$ cat config.mk
export PLATFORM = ihp-sg13g2
export DESIGN_NAME = seq_chunk_adder
export DESIGN_NICKNAME = d
export VERILOG_FILES = /design/src/rtl/seq_chunk_adder_pkg.sv /design/src/rtl/seq_chunk_adder_rca_chunk.sv /design/src/rtl/seq_chunk_adder.sv
export SDC_FILE = /design/constraint.sdc
export NUM_CORES = 1
export LEC_CHECK = 0
export ABC_AREA = 1
export BUFFER_PORTS_ARGS = -buffer_cell sg13g2_buf_4
export CORE_UTILIZATION = 50
export DETAILED_ROUTE_END_ITERATION = 10
export PLACE_DENSITY = 0.78
export SLEW_MARGIN = 0
export SYNTH_ARGS = -nofsm -noshare
export SYNTH_HDL_FRONTEND = slang
export SYNTH_HIERARCHICAL = 1
export SYNTH_SLANG_ARGS = --single-unit
$ cat constraint.sdc
create_clock -name clk -period 2.5 [get_ports clk]
set_input_delay 0.5 -clock clk [delete_from_list [all_inputs] [get_ports clk]]
set_output_delay 0.5 -clock clk [all_outputs]
set_load 0.02 [all_outputs]
$ cat src/rtl/seq_chunk_adder_pkg.sv
// Shared definitions for the chunk-serial adder: FSM encoding, default sizes
// and a helper for sizing the chunk index.
package seq_chunk_adder_pkg;

  localparam int DEFAULT_WIDTH = 64;
  localparam int DEFAULT_CHUNK = 16;

  typedef enum logic [1:0] {
    IDLE = 2'd0,
    RUN  = 2'd1,
    DONE = 2'd2
  } state_e;

  // Index register width; at least one bit even when there is a single chunk.
  function automatic int idx_width(input int nchunk);
    return (nchunk > 1) ? $clog2(nchunk) : 1;
  endfunction

endpackage

$ cat src/rtl/seq_chunk_adder_rca_chunk.sv
// Combinational CHUNK-bit ripple-carry adder. Also exposes the carry into the
// top bit so the caller can form signed overflow on the final chunk.
module rca_chunk
  import seq_chunk_adder_pkg::*;
#(
  parameter int CHUNK = DEFAULT_CHUNK
) (
  input  logic [CHUNK-1:0] a,
  input  logic [CHUNK-1:0] b,
  input  logic             cin,
  output logic [CHUNK-1:0] s,
  output logic             cout,
  output logic             c_msb_in
);

  // Ripple the carry from bit 0 upward.
  always_comb begin
    logic [CHUNK:0] c;
    // NOTE: blocking assignments here so each stage sees the carry produced by
    // the previous stage within the same evaluation of the block.
    s    = '0;
    c    = '0;
    c[0] = cin;
    for (int i = 0; i < CHUNK; i++) begin
      s[i]   = a[i] ^ b[i] ^ c[i];
      c[i+1] = (a[i] & b[i]) | (c[i] & (a[i] ^ b[i]));
    end
    cout     = c[CHUNK];
    c_msb_in = c[CHUNK-1];
  end

endmodule

$ cat src/rtl/seq_chunk_adder.sv
// Chunk-serial adder/subtractor: one CHUNK-bit slice per cycle through a single
// shared ripple-carry adder. Subtraction is A + ~B + ~borrow. WIDTH must be a
// multiple of CHUNK.
module seq_chunk_adder
  import seq_chunk_adder_pkg::*;
#(
  parameter int WIDTH = DEFAULT_WIDTH,
  parameter int CHUNK = DEFAULT_CHUNK
) (
  input  logic             clk,
  input  logic             rst_n,
  input  logic             start,
  input  logic [WIDTH-1:0] A,
  input  logic [WIDTH-1:0] B,
  input  logic             C_in,
  input  logic             sub,
  output logic             busy,
  output logic             done,
  output logic [WIDTH-1:0] sum,
  output logic             C_out,
  output logic             overflow
);

  localparam int NCHUNK = WIDTH / CHUNK;
  localparam int IDX_W  = idx_width(NCHUNK);
  localparam logic [IDX_W-1:0] LAST_IDX = IDX_W'(NCHUNK - 1);

  state_e           state_q, state_d;
  logic [WIDTH-1:0] a_q, a_d;
  logic [WIDTH-1:0] b_q, b_d;
  logic             carry_q, carry_d;
  logic [IDX_W-1:0] idx_q, idx_d;
  logic [WIDTH-1:0] sum_q, sum_d;
  logic             c_out_q, c_out_d;
  logic             ovf_q, ovf_d;

  logic [CHUNK-1:0] chunk_a, chunk_b, chunk_s;
  logic             chunk_cout, chunk_cmsb;

  assign chunk_a = a_q[idx_q*CHUNK +: CHUNK];
  assign chunk_b = b_q[idx_q*CHUNK +: CHUNK];

  rca_chunk #(
    .CHUNK(CHUNK)
  ) u_rca (
    .a       (chunk_a),
    .b       (chunk_b),
    .cin     (carry_q),
    .s       (chunk_s),
    .cout    (chunk_cout),
    .c_msb_in(chunk_cmsb)
  );

  // Next-state logic: accept a new operation from IDLE or DONE, step one chunk per RUN cycle.
  always_comb begin
    // NOTE: every variable driven here gets a default first; a path that left
    // one unassigned would infer a latch.
    state_d = state_q;
    a_d     = a_q;
    b_d     = b_q;
    carry_d = carry_q;
    idx_d   = idx_q;
    sum_d   = sum_q;
    c_out_d = c_out_q;
    ovf_d   = ovf_q;
    unique case (state_q)
      IDLE, DONE: begin
        if (start) begin
          a_d     = A;
          b_d     = sub ? ~B : B;
          carry_d = C_in ^ sub;
          idx_d   = '0;
          state_d = RUN;
        end else begin
          state_d = IDLE;
        end
      end
      RUN: begin
        sum_d[idx_q*CHUNK +: CHUNK] = chunk_s;
        carry_d = chunk_cout;
        if (idx_q == LAST_IDX) begin
          c_out_d = chunk_cout;
          ovf_d   = chunk_cout ^ chunk_cmsb;
          state_d = DONE;
        end else begin
          idx_d = idx_q + 1'b1;
        end
      end
      default: state_d = IDLE;
    endcase
  end

  // State and datapath registers; reset clears everything, aborting any operation.
  always_ff @(posedge clk or negedge rst_n) begin
    if (!rst_n) begin
      // NOTE: operand registers are cleared along with the visible state so no
      // X ever reaches the adder, even though they are reloaded before use.
      state_q <= IDLE;
      a_q     <= '0;
      b_q     <= '0;
      carry_q <= 1'b0;
      idx_q   <= '0;
      sum_q   <= '0;
      c_out_q <= 1'b0;
      ovf_q   <= 1'b0;
    end else begin
      state_q <= state_d;
      a_q     <= a_d;
      b_q     <= b_d;
      carry_q <= carry_d;
      idx_q   <= idx_d;
      sum_q   <= sum_d;
      c_out_q <= c_out_d;
      ovf_q   <= ovf_d;
    end
  end

  assign busy     = (state_q == RUN);
  assign done     = (state_q == DONE);
  assign sum      = sum_q;
  assign C_out    = c_out_q;
  assign overflow = ovf_q;

endmodule

Word level (Yosys, flattened, before mapping)
Index checks and enable logic that the tools add are counted.
{"block": "word_totals", "elab_cells": 120, "register_bits": 199, "input_bits": 133}
{"block": "op_classes", "shifts": 4, "n_reduce_logical": 7, "addsub": 2, "bitwise_logic": 83, "eq_ne": 6, "mux": 10}
{"op": "$shiftx 64x7->16", "n": 2}
{"op": "$bwmux 64", "n": 1}
{"op": "$mux 64", "n": 1}
{"op": "$not 64->64", "n": 1}
{"op": "$shift 16x34->64 const A", "n": 1}
{"op": "$shiftx 16x34->64", "n": 1}
{"op": "$neg 6->34", "n": 1}
{"op": "$xor 1x1->1", "n": 34}
{"op": "$and 1x1->1", "n": 32}
{"op": "$or 1x1->1", "n": 16}
{"op": "$pmux 2 s2", "n": 2}
{"op": "$mux 2", "n": 3}
{"op": "$reduce_and 2->1", "n": 3}
{"op": "$eq 2x2->1 const B", "n": 2}
{"op": "$ne 2x2->1 const B", "n": 2}
{"op": "$reduce_and 3->1", "n": 1}
{"op": "$add 2x1->2 const B", "n": 1}
{"op": "$eq 2x1->1 const B", "n": 1}
{"op": "$logic_not 2->1", "n": 1}
{"op": "$mux 1", "n": 2}
{"op": "$ne 2x1->1 const B", "n": 1}
{"op": "$pmux 1 s2", "n": 1}
{"op": "$reduce_bool 2->1", "n": 1}
{"op": "$reduce_or 2->1", "n": 1}

Depth between registers and ports, before layout
Gate-level depths: netlist of the first run.
{"block": "logic_depth", "ltp_word": 35, "mapped_depth": 43}

By module
Netlist of the first run, hierarchy kept.
{"module": "seq_chunk_adder", "cells_each": 836, "seq_area_each_um2": 9748.8, "n_inst": 1, "area_per_inst_um2": 16127.3}
{"module": "rca_chunk", "cells_each": 84, "seq_area_each_um2": 0.0, "n_inst": 1, "area_per_inst_um2": 936.2}

Worst setup path after synthesis of the first run
No wires, ideal clock.
{"block": "synth_path", "path_type": "register to register", "start": "reg idx_q[0]", "end": "reg carry_q", "setup_slack_ns": -0.045, "path_stages_with_launch": 43, "arrival_ns": 2.428, "synth_period_minus_slack_ns": 2.545, "path_cell_list": "dfrbpq_1 -> buf_4 -> nor2_1 -> buf_2 -> buf_1 -> a22oi_1 -> nand2_1 -> nor2_2 -> o21ai_1 -> nand2_1 -> nand2_2 -> nand2_2 -> nand2_2 -> nand2_2 -> nand2_2 -> nand2_2 -> nand2_2 -> nand2_2 -> [7 not listed] -> nand2_2 -> nand2_2 -> nand2_2 -> nand2_2 -> nand2_2 -> nand2_2 -> nand2_2 -> nand2_2 -> nand2_2 -> nand2_2 -> nand2_2 -> nand2_2 -> nand2_1 -> nand2_1 -> nand3_1 -> nand2_1 -> nor2b_1 -> nor2b_1"}
{"block": "synth_via", "elab_chain_cells": 35, "word_cells_on_any_way": 67}
{"element": "from (decl)", "line": "seq_chunk_adder.sv:32", "source": "logic [IDX_W-1:0] idx_q, idx_d;"}
{"element": "from (signal assigned)", "line": "seq_chunk_adder.sv:111", "source": "idx_q <= idx_d;"}
{"element": "$shiftx 64x7->16 (*)", "line": "seq_chunk_adder.sv:40", "source": "assign chunk_a = a_q[idx_q*CHUNK +: CHUNK];"}
{"element": "named net chunk_a[0]", "line": "seq_chunk_adder.sv:37", "source": "logic [CHUNK-1:0] chunk_a, chunk_b, chunk_s;"}
{"element": "$xor 1x1->1", "line": "seq_chunk_adder_rca_chunk.sv:26", "source": "c[i+1] = (a[i] & b[i]) | (c[i] & (a[i] ^ b[i]));"}
{"element": "$and 1x1->1", "line": "seq_chunk_adder_rca_chunk.sv:26"}
{"element": "$or 1x1->1 (*)", "line": "seq_chunk_adder_rca_chunk.sv:26"}
{"element": "$and 1x1->1 (*)", "line": "seq_chunk_adder_rca_chunk.sv:26"}
{"element": "$or 1x1->1 (*)", "line": "seq_chunk_adder_rca_chunk.sv:26"}
{"element": "$and 1x1->1 (*)", "line": "seq_chunk_adder_rca_chunk.sv:26"}
{"element": "[22 not listed]"}
{"element": "$or 1x1->1 (*)", "line": "seq_chunk_adder_rca_chunk.sv:26"}
{"element": "$and 1x1->1 (*)", "line": "seq_chunk_adder_rca_chunk.sv:26"}
{"element": "$or 1x1->1 (*)", "line": "seq_chunk_adder_rca_chunk.sv:26"}
{"element": "named net chunk_cmsb", "line": "seq_chunk_adder.sv:38", "source": "logic chunk_cout, chunk_cmsb;"}
{"element": "$and 1x1->1 (*)", "line": "seq_chunk_adder_rca_chunk.sv:26"}
{"element": "$or 1x1->1 (*)", "line": "seq_chunk_adder_rca_chunk.sv:26"}
{"element": "named net chunk_cout", "line": "seq_chunk_adder.sv:38"}
{"element": "$pmux 1 s2 (*)", "line": "seq_chunk_adder.sv:66", "source": "unique case (state_q)"}
{"element": "to (signal assigned)", "line": "seq_chunk_adder.sv:110", "source": "carry_q <= carry_d;"}
{"element": "to (decl)", "line": "seq_chunk_adder.sv:31", "source": "logic carry_q, carry_d;"}
Mark *: on every way through the listed nets, which the timed path passes. The rest lies on a longest branch.
A chain may end at the register's enable or synchronous reset.

Final worst setup path of the first run
{"block": "layout_path", "start": "reg idx_q[1]", "end": "reg sum_q[29] (netlist: sum[29])"}
{"block": "layout_via", "word_cells_on_any_way": 83}
{"element": "$shiftx 64x7->16 (*)", "line": "seq_chunk_adder.sv:41", "source": "assign chunk_b = b_q[idx_q*CHUNK +: CHUNK];"}
{"element": "named net chunk_b[0]", "line": "seq_chunk_adder.sv:37"}
{"element": "$xor 1x1->1", "line": "seq_chunk_adder_rca_chunk.sv:26"}
{"element": "$and 1x1->1", "line": "seq_chunk_adder_rca_chunk.sv:26"}
{"element": "$or 1x1->1 (*)", "line": "seq_chunk_adder_rca_chunk.sv:26"}
{"element": "$and 1x1->1 (*)", "line": "seq_chunk_adder_rca_chunk.sv:26"}
{"element": "$or 1x1->1 (*)", "line": "seq_chunk_adder_rca_chunk.sv:26"}
{"element": "$and 1x1->1 (*)", "line": "seq_chunk_adder_rca_chunk.sv:26"}
{"element": "[17 not listed]"}
{"element": "$and 1x1->1 (*)", "line": "seq_chunk_adder_rca_chunk.sv:26"}
{"element": "$or 1x1->1 (*)", "line": "seq_chunk_adder_rca_chunk.sv:26"}
{"element": "$and 1x1->1 (*)", "line": "seq_chunk_adder_rca_chunk.sv:26"}
{"element": "$or 1x1->1 (*)", "line": "seq_chunk_adder_rca_chunk.sv:26"}
{"element": "$xor 1x1->1 (*)", "line": "seq_chunk_adder_rca_chunk.sv:25", "source": "s[i] = a[i] ^ b[i] ^ c[i];"}
{"element": "named net chunk_s[13]", "line": "seq_chunk_adder.sv:37"}
{"element": "$shiftx 16x34->64 (*)", "line": "seq_chunk_adder.sv:79", "source": "sum_d[idx_q*CHUNK +: CHUNK] = chunk_s;"}
{"element": "$bwmux 64 (*)", "line": "seq_chunk_adder.sv:79"}
{"element": "to (signal assigned)", "line": "seq_chunk_adder.sv:112", "source": "sum_q <= sum_d;"}
{"element": "to (decl)", "line": "seq_chunk_adder.sv:33", "source": "logic [WIDTH-1:0] sum_q, sum_d;"}
Marks and branches as above.

==> results.py, run 1 <==
metrics = {
    "min_path": {
        "holdPathEnd": "sum[61]",
        "min_path_cells": 2,
        "hp-class": "flop to flop",
        "hold_start": "sum[61]",
    },
    "timing": {
        "fmax_ghz": 0.390,
        "worst_pin_slew_ns": 0.365,
        "setup_viol": 13,
        "period_share_pct": 103,
        "worst_slack_ns": -0.0625,
        "fanout_violations": 1,
        "fin_skew_ns": 0.0317,
        "slew_viol_final": 0,
        "slew_headroom_pct": 85.4,
        "rsz0062_at_grt": "yes",
        "hold_viol": 0,
        "period_needed_ns": 2.56,
    },
    "finish": {
        "area_growth_pct": 30.6,
        "finalNetCount": 1412,
        "num_antenna_cells": 0,
        "drive_gt1_share_pct": 25.2,
        "utilization_pct": 66.6,
    },
    "yosys": {
        "ys.flop_type": "dfrbpq_1",
        "syn-cell-area_mm2": 0.0171,
        "synth.most_common_cell": "dfrbpq_1",
        "ys_top_cells_by_count": "dfrbpq_1, nand2_1, a21oi_1",
        "synth_nets": 1053,
        "yosysSeqAreaShare_pct": 57.1,
        "post_synth.cell_area_avg_um2": 18.5,
        "synth_area_leader_cell": "dfrbpq_1",
        "synthTopCellsByArea": "dfrbpq_1, mux2_1, a21oi_1, xnor2_1, nand2_1",
        "netlist_instances": 920,
        "synth_seq_cells": 199,
        "synth.distinct_cells": 18,
        "synthDominantCellAreaShare_pct": 57.1,
        "ys_warn_count": 4,
    },
    "route": {
        "drc": 0,
        "wl_per_cell_um": 29.5,
        "dr.pass1.iters": 4,
        "detail-route-antenna-nets": 0,
        "routed_via_density": 5.83,
        "dr_wl_metal4_um": 853,
        "num_vias": 7490,
        "wl_metal2_um": 19700,
        "wl_metal3_um": 17300,
        "drt_iter0_drc": 328,
        "routed_wl_um": 37800,
    },
    "setup_path": {
        "crit_family": "simple AND/OR/NAND/NOR gates",
        "slowest_stage": "dfrbpq_2",
        "worstSetupPathType": "flop to flop",
        "r2r_slack_ns": -0.06,
        "reg2reg_depth": 37,
        "worstPathArrival_ns": 2.79,
        "critPathBufInv": 5,
        "cp_common_cell": "nand2_2",
        "cp.required_ns": 2.73,
        "r2r-start": "idx_q[1]",
        "cp-start-kind": "flop",
        "r2r-end": "sum[29]",
        "end_kind": "flop",
        "max_stage_delay_ns": 0.21,
        "cp_max_fo": 7,
    },
    "floorplanning": {
        "die_h_um": 220,
        "start_util_pct": 51.0,
        "fp.coreArea_mm2": 0.0334,
        "die_area_mm2": 0.0483,
        "fp-row-count": 48,
        "nWellTaps": 0,
        "io-pin-count": 201,
        "die_w_um": 220,
    },
    "grt": {
        "track_usage_pct": 10.5,
        "grt_max_degree": 17,
        "grt_pass1_wl_um": 57800,
        "busiest_layer": "Metal2",
        "overflow": 0,
        "metal3_usage_pct": 17.1,
        "grt_antenna_before_repair": 0,
        "grt_use_metal4_pct": 0.0820,
        "use_metal2_pct": 25.6,
        "grt_pass1_vias": 8097,
    },
    "clock_tree": {
        "cts_htree_levels": 5,
        "cts_sinks": 199,
        "insertion_delay_ns": 0.39,
        "cts_buffer_depth": 3,
        "cts_hold_buf": 0,
        "tritoncts": "done",
        "clk_pin_slew_ns": 0.03,
        "clockRootBuffer": "buf_8",
        "cts_buffers": 49,
    },
    "status": {
        "violations": "max-fanout violations, negative setup slack",
        "outcome": "complete, but fails checks",
    },
    "placement": {
        "portBuffers": 200,
        "place.gp.congestion": 0.538,
        "dp_hpwl_um": 29800,
    },
    "run": {
        "cap_violations": 0,
    },
}
## cell usage in the layout, fill, tap and decap left out, drive strengths merged
| cell type | Yosys | routed |
|---|---|---|
| xnor2 | 66 | 66 |
| nand2 | 161 | 161 |
| xor2 | 29 | 29 |
| nor2b | 44 | 44 |
| dfrbpq | 199 | 199 |
| mux2 | 64 | 64 |
| nand3 | 3 | 3 |
| a21oi | 106 | 106 |
| buf | 58 | 415 |
| inv | 27 | 34 |
| o21ai | 67 | 67 |
| a22oi | 24 | 24 |
| nor2 | 72 | 72 |
## timing repair
| action | CTS | global route |
|---|---|---|
| endpoints found under the setup margin | 15 | 23 |
| setup buffers | 36 | 14 |
| pin swaps | 7 | 26 |
| hold endpoints to repair | 0 | 0 |
| resized for setup | 17 | 18 |
| gates cloned | 0 | 0 |
## cells by family (layout without fill, tap and decap cells)
| group | count (synthesis) | count (layout) | share of synthesized area [%] |
|---|---|---|---|
| AND/OR/NAND/NOR | 280 | 280 | 13.1 |
| flip-flops | 199 | 199 | 57.1 |
| AO/OA/AOI/OAI | 197 | 197 | 10.7 |
| XOR/XNOR | 95 | 95 | 8.08 |
| buffers and inverters | 85 | 449 | 4.15 |
| multiplexers | 64 | 64 | 6.81 |
## routing by layer
metal	vias up	part of all wire, %
Metal1	3920	-
Metal2	3440	52
Metal3	130	46
Metal4	0	2.3
Metal5	-	0
## worst max-delay path by stage
stage / from / end / slack [ns] / cells past startpoint
floorplan: idx_q[0] / carry_q / 0.02 / 43
global placement: idx_q[1] / carry_q / -0.02 / 35
detailed placement: idx_q[1] / carry_q / -0.16 / 39
CTS: idx_q[1] / carry_q / -0.002 / 41
global route: idx_q[1] / carry_q / -0.37 / 40
finish: idx_q[1] / sum[29] / -0.06 / 37
## worst register-to-register path: cells and delay by family, from the launching register on
family                    cells  stage delay [ns]
AOI/OAI and AO/OA             3             0.26
xor gates and xnor gates      1             0.15
buffers and inverters         5             0.43
DFF                           1             0.21
and+or+nand+nor              28             1.37
## cell type report
cell class	instances	area, µm²
sequential	199	9750
clock buffer	49	1500
multi-input combinational	636	6670
inverter	27	163
clock inverter	7	38.1
fill	1539	11200
timing repair buffer	366	4150
## sequential cells by signal, summed over array words and instances (netlist names)
register,count
overflow,1
carry_q,1
sum,64
b_q,64
a_q,64
idx_q,2
state_q,2
C_out,1
## through the flow
step	std cells	instance area (µm²)	setup TNS, ns	worst slack [ns]	hold slack (ns)
2_1_floorplan	920	17100	0	0.0193	0.279
3_3_place_gp	1190	20400	-0.0350	-0.0248	0.282
3_5_place_dp	1190	20400	-1.21	-0.164	0.285
4_1_cts	1281	22200	-0.00214	-0.00214	0.286
5_1_grt	1284	22300	-5.02	-0.372	0.195
6_report	1284	22300	-0.476	-0.0625	0.292
Power of run 1 is left out: the tool's default activity adds up to more than one toggle a clock period on the data nets, which glitch-free logic cannot reach.
==> run 2: changes to the inputs <==
--- a/config.mk
+++ b/config.mk
@@ -7,9 +7,8 @@
 export LEC_CHECK = 0
 export ABC_AREA = 1
 export BUFFER_PORTS_ARGS = -buffer_cell sg13g2_buf_4
-export CORE_UTILIZATION = 50
+export CORE_UTILIZATION = 40
 export DETAILED_ROUTE_END_ITERATION = 10
-export PLACE_DENSITY = 0.78
 export SLEW_MARGIN = 0
 export SYNTH_ARGS = -nofsm -noshare
 export SYNTH_HDL_FRONTEND = slang
==> run 2 against run 1 <==
Net effect:
- the flow still finishes with violations (max-fanout violations, negative setup slack)
- critical path depth increased by 1
- hold slack worse by 0.0029 ns
- first-iteration DRC count is 6.7% lower
- final area is 0.59% higher
- non-clock buffer count grew 13
- clock-buffer cell count did not move
- die area grew 21%
- register-to-register slack barely moved
- critical endpoint is now overflow
- largest cell class unchanged
==> results.py, run 2 (synthesis gave the netlist of run 1 again) <==
metrics = {
    "timing": {
        "worst_slack_ns": -0.0753,
        "slew_viol_final": 0,
        "fin_skew_ns": 0.0211,
        "hold_viol": 0,
        "fanout_violations": 1,
        "period_share_pct": 103,
        "slew_headroom_pct": 88.0,
        "period_needed_ns": 2.58,
        "rsz0062_at_grt": "yes",
        "setup_viol": 4,
        "worst_pin_slew_ns": 0.301,
        "finalSetupTns_ns": -0.172,
        "fmax_ghz": 0.388,
    },
    "setup_path": {
        "cp_common_cell": "nand2_2",
        "cp_max_fo": 5,
        "worstPathArrival_ns": 2.82,
        "critPathBufInv": 2,
        "max_stage_delay_ns": 0.23,
        "worstSetupPathType": "flop to flop",
        "crit_family": "simple AND/OR/NAND/NOR gates",
        "cp.required_ns": 2.74,
        "end_kind": "flop",
        "cp-start-kind": "flop",
        "slowest_stage": "dfrbpq_2",
    },
    "clock_tree": {
        "insertion_delay_ns": 0.39,
        "cts_sinks": 199,
        "cts_hold_buf": 0,
        "cts_buffer_depth": 3,
        "clk_pin_slew_ns": 0.03,
        "cts_htree_levels": 5,
        "cts_buffers": 49,
        "tritoncts": "done",
        "clockRootBuffer": "buf_8",
    },
    "floorplanning": {
        "die_w_um": 242,
        "start_util_pct": 40.6,
        "fp.coreArea_mm2": 0.0420,
        "nWellTaps": 0,
        "die_h_um": 242,
        "fp-row-count": 54,
        "die_area_mm2": 0.0583,
        "io-pin-count": 201,
    },
    "finish": {
        "utilization_pct": 53.3,
        "multi_input_area_mm2": 0.00666,
        "num_antenna_cells": 0,
        "final_cell_mix": "buf_4, dfrbpq_1, buf_1",
        "finalNetCount": 1425,
        "seqCellArea_mm2": 0.00975,
        "drive_gt1_share_pct": 24.7,
        "area_growth_pct": 31.3,
        "layout_commonest_cell": "buf_4",
        "fill_cells": 2288,
    },
    "status": {
        "outcome": "complete, but fails checks",
        "violations": "max-fanout violations, negative setup slack",
    },
    "grt": {
        "overflow": 0,
        "grt_antenna_before_repair": 0,
        "grt_max_degree": 17,
        "grt_pass1_wl_um": 57600,
        "track_usage_pct": 8.78,
        "grt_pass1_vias": 8059,
    },
    "route": {
        "detail-route-antenna-nets": 0,
        "num_vias": 7390,
        "routed_via_density": 5.70,
        "drc": 0,
        "wl_per_cell_um": 29.4,
        "wl_metal2_um": 19400,
        "wl_metal3_um": 17700,
        "dr.pass1.iters": 4,
        "routed_wl_um": 38100,
        "drt_iter0_drc": 306,
        "top_layer_used": "Metal5",
        "dr_wl_metal4_um": 951,
    },
    "placement": {
        "portBuffers": 200,
        "place.gp.congestion": 0.546,
        "dp_hpwl_um": 30300,
    },
    "run": {
        "cap_violations": 0,
    },
    "min_path": {
        "hp-class": "flop to flop",
    },
}
run 2: routing by layer:
metal,GRT usage (%),up-vias
Metal1,-,3944
Metal2,20.7,3336
Metal3,14.7,108
Metal4,0.210,2
Metal5,0,-
run 2: area by class of cell:
cell class | instances | share of cell area (%)
clock buffers | 49 | 6.71
clock inverters | 7 | 0.170
inverters | 27 | 0.737
multi-input cells | 636 | 29.7
flip-flops and latches | 199 | 43.5
repair buffers | 379 | 19.1
run 2: metrics by stage:
stage | instances | area [µm²] | setup WS, ns | hold WS, ns
4_1_cts | 1286 | 22300 | 0.00639 | 0.284
6_report | 1297 | 22400 | -0.0753 | 0.289
2_1_floorplan | 920 | 17100 | 0.0193 | 0.279
5_1_grt | 1297 | 22400 | -0.327 | 0.232
3_5_place_dp | 1193 | 20400 | -0.0844 | 0.284
3_3_place_gp | 1193 | 20400 | 0.00443 | 0.282
run 2: worst min-delay path, stage by stage, from the launching register on:
cell and delay [ns]:
dfrbpq_1 0.18, nand2_1 0.04, o21ai_1 0.04
run 2: path summary, 6_finish.rpt:
path                               start  endpoint  slack (ns)  depth (start not counted)
worst max-delay path            idx_q[1]  overflow       -0.08                         38
worst min-delay path             sum[55]   sum[55]        0.29                          2
worst max register to register  idx_q[1]  overflow       -0.08                         38
worst min register to register   sum[55]   sum[55]        0.29                          2
max in group asynchronous          rst_n   b_q[20]        1.40                          5
min in group asynchronous          rst_n   a_q[41]        0.35                          1
run 2: timing repair:
item | in CTS | in global routing
pin swaps | 6 | 20
endpoints found under the hold margin | 0 | 0
resized for setup | 17 | 15
setup buffers | 37 | 17
endpoints found under the setup margin | 10 | 23
Power of run 2 is left out for the same reason.
==> run 3: changes to the inputs <==
--- a/config.mk
+++ b/config.mk
@@ -7,9 +7,10 @@
 export LEC_CHECK = 0
 export ABC_AREA = 1
 export BUFFER_PORTS_ARGS = -buffer_cell sg13g2_buf_4
-export CORE_UTILIZATION = 40
+export CORE_UTILIZATION = 50
 export DETAILED_ROUTE_END_ITERATION = 10
-export SLEW_MARGIN = 0
+export PLACE_DENSITY = 0.78
+export SLEW_MARGIN = 10
 export SYNTH_ARGS = -nofsm -noshare
 export SYNTH_HDL_FRONTEND = slang
 export SYNTH_HIERARCHICAL = 1
==> constraint.sdc (replaced) <==
create_clock -name clk -period 2.15 [get_ports clk]
set_input_delay 0.43 -clock clk [delete_from_list [all_inputs] [get_ports clk]]
set_output_delay 0.43 -clock clk [all_outputs]
set_load 0.02 [all_outputs]
==> run 3 against run 2 <==
Net effect:
- the run still ends with max-fanout violations, negative setup slack unresolved
- non-clock buffer count is 65 higher
- clock-buffer cell count up 1
- first-iteration DRC count is 24% higher
- utilization increased by 16 points
- die area fell by 17%
==> results.py, run 3 (synthesis gave the netlist of run 1 again) <==
metrics = {
    "timing": {
        "worst_pin_slew_ns": 0.542,
        "rsz0062_at_grt": "yes",
        "fanout_violations": 1,
        "period_needed_ns": 2.60,
        "slew_viol_final": 0,
        "fmax_ghz": 0.384,
        "worst_slack_ns": -0.453,
        "setup_viol": 35,
        "hold_ws_ns": 0.247,
        "fin_skew_ns": 0.0101,
        "hold_viol": 0,
        "slew_headroom_pct": 78.4,
        "period_share_pct": 121,
    },
    "setup_path": {
        "r2r_slack_ns": -0.45,
        "r2r-start": "idx_q[1]",
        "worstPathArrival_ns": 2.86,
        "worstSetupPathType": "flop to flop",
        "r2r-end": "carry_q",
        "max_stage_delay_ns": 0.21,
        "cp_max_fo": 4,
        "slowest_stage": "dfrbpq_2",
        "cp.required_ns": 2.41,
        "end_kind": "flop",
        "cp-start-kind": "flop",
        "reg2reg_depth": 41,
        "cp_common_cell": "nand2_2",
    },
    "finish": {
        "stdcell_count": 1363,
        "area_growth_pct": 35.5,
        "fin_area_mm2": 0.0231,
        "num_antenna_cells": 0,
        "fill_cells": 1507,
        "final_cell_mix": "buf_1, buf_4, dfrbpq_1",
        "drive_gt1_share_pct": 26.3,
        "layout_commonest_cell": "buf_1",
        "finalNetCount": 1490,
    },
    "min_path": {
        "hp-class": "primary input to flop",
        "holdPathEnd": "a_q[25]",
        "min_path_cells": 2,
        "hold_start": "A[25]",
    },
    "route": {
        "dr.pass1.iters": 5,
        "drc": 0,
        "detail-route-antenna-nets": 0,
        "routed_via_density": 5.78,
        "drt_iter0_drc": 380,
        "wl_per_cell_um": 28.5,
        "routed_wl_um": 38900,
        "num_vias": 7882,
    },
    "floorplanning": {
        "nWellTaps": 0,
        "die_h_um": 220,
        "fp-row-count": 48,
        "die_w_um": 220,
        "die_area_mm2": 0.0483,
        "io-pin-count": 201,
        "fp.coreArea_mm2": 0.0334,
        "start_util_pct": 51.0,
    },
    "grt": {
        "grt_pass1_wl_um": 60300,
        "overflow": 0,
        "track_usage_pct": 10.9,
        "grt_max_degree": 17,
        "grt_pass1_vias": 8577,
        "grt_antenna_before_repair": 0,
    },
    "status": {
        "violations": "max-fanout violations, negative setup slack",
        "outcome": "complete, but fails checks",
    },
    "clock_tree": {
        "cts_hold_buf": 0,
        "cts_buffers": 49,
        "tritoncts": "done",
        "clockRootBuffer": "buf_8",
        "insertion_delay_ns": 0.38,
        "cts_htree_levels": 5,
        "clk_pin_slew_ns": 0.03,
        "cts_sinks": 199,
        "cts_buffer_depth": 3,
    },
    "placement": {
        "placedCellCount": 1250,
        "portBuffers": 200,
        "place.gp.congestion": 0.544,
        "post_dp_cell_area_mm2": 0.0210,
        "dp_hpwl_um": 29800,
        "pre_cts_slack_ns": -0.375,
    },
    "run": {
        "cap_violations": 0,
    },
}
==> run 3: stage by stage <==
stage	TNS [ns]	util, %
2_1_floorplan	-2.89	-
3_3_place_gp	-3.34	62.7
5_1_grt	-14.10	69.1
4_1_cts	-8.60	69.6
6_report	-8.13	69.1
3_5_place_dp	-5.92	62.7
==> run 3: area by class of cell <==
type	instances	area, µm²	area share (%)
clock buffers	50	1510	6.54
repair buffers	444	4940	21.4
flip-flops and latches	199	9750	42.2
clock inverters	7	38.1	0.165
multi-input cells	636	6690	29.0
inverters	27	185	0.801
==> run 3: worst max-delay path, delay by kind of cell, from the launching register on <==
family,cells,cell delay [ns]
AOI/OAI and AO/OA,2,0.20
and+or+nand+nor,37,1.89
buffers and inverters,2,0.17
DFF,1,0.21
==> run 3: how the worst max path moves through the flow <==
stage | startpoint | endpoint | slack, ns | depth (start not counted)
after global placement | idx_q[0] | overflow | -0.25 | 38
after global routing | idx_q[0] | carry_q | -0.65 | 40
after detailed placement | idx_q[0] | carry_q | -0.38 | 36
after floorplan | idx_q[0] | overflow | -0.30 | 40
final | idx_q[1] | carry_q | -0.45 | 41
after CTS | idx_q[0] | carry_q | -0.31 | 40
==> run 3: timing repair <==
action | CTS | global route
setup buffers | 99 | 20
endpoints found under the setup margin | 27 | 51
gates resized for setup | 17 | 27
pin swaps | 30 | 29
==> run 3: routing by layer <==
layer | track usage (%) | share of wire (%) | vias to the layer above | wire length [µm]
Metal1 | - | - | 4079 | -
Metal2 | 27.0 | 52 | 3652 | 20400
Metal3 | 17.3 | 45 | 149 | 17400
Metal4 | 0.419 | 2.8 | 2 | 1100
Metal5 | 0 | 0.023 | - | 9
Power of run 3 is left out for the same reason.
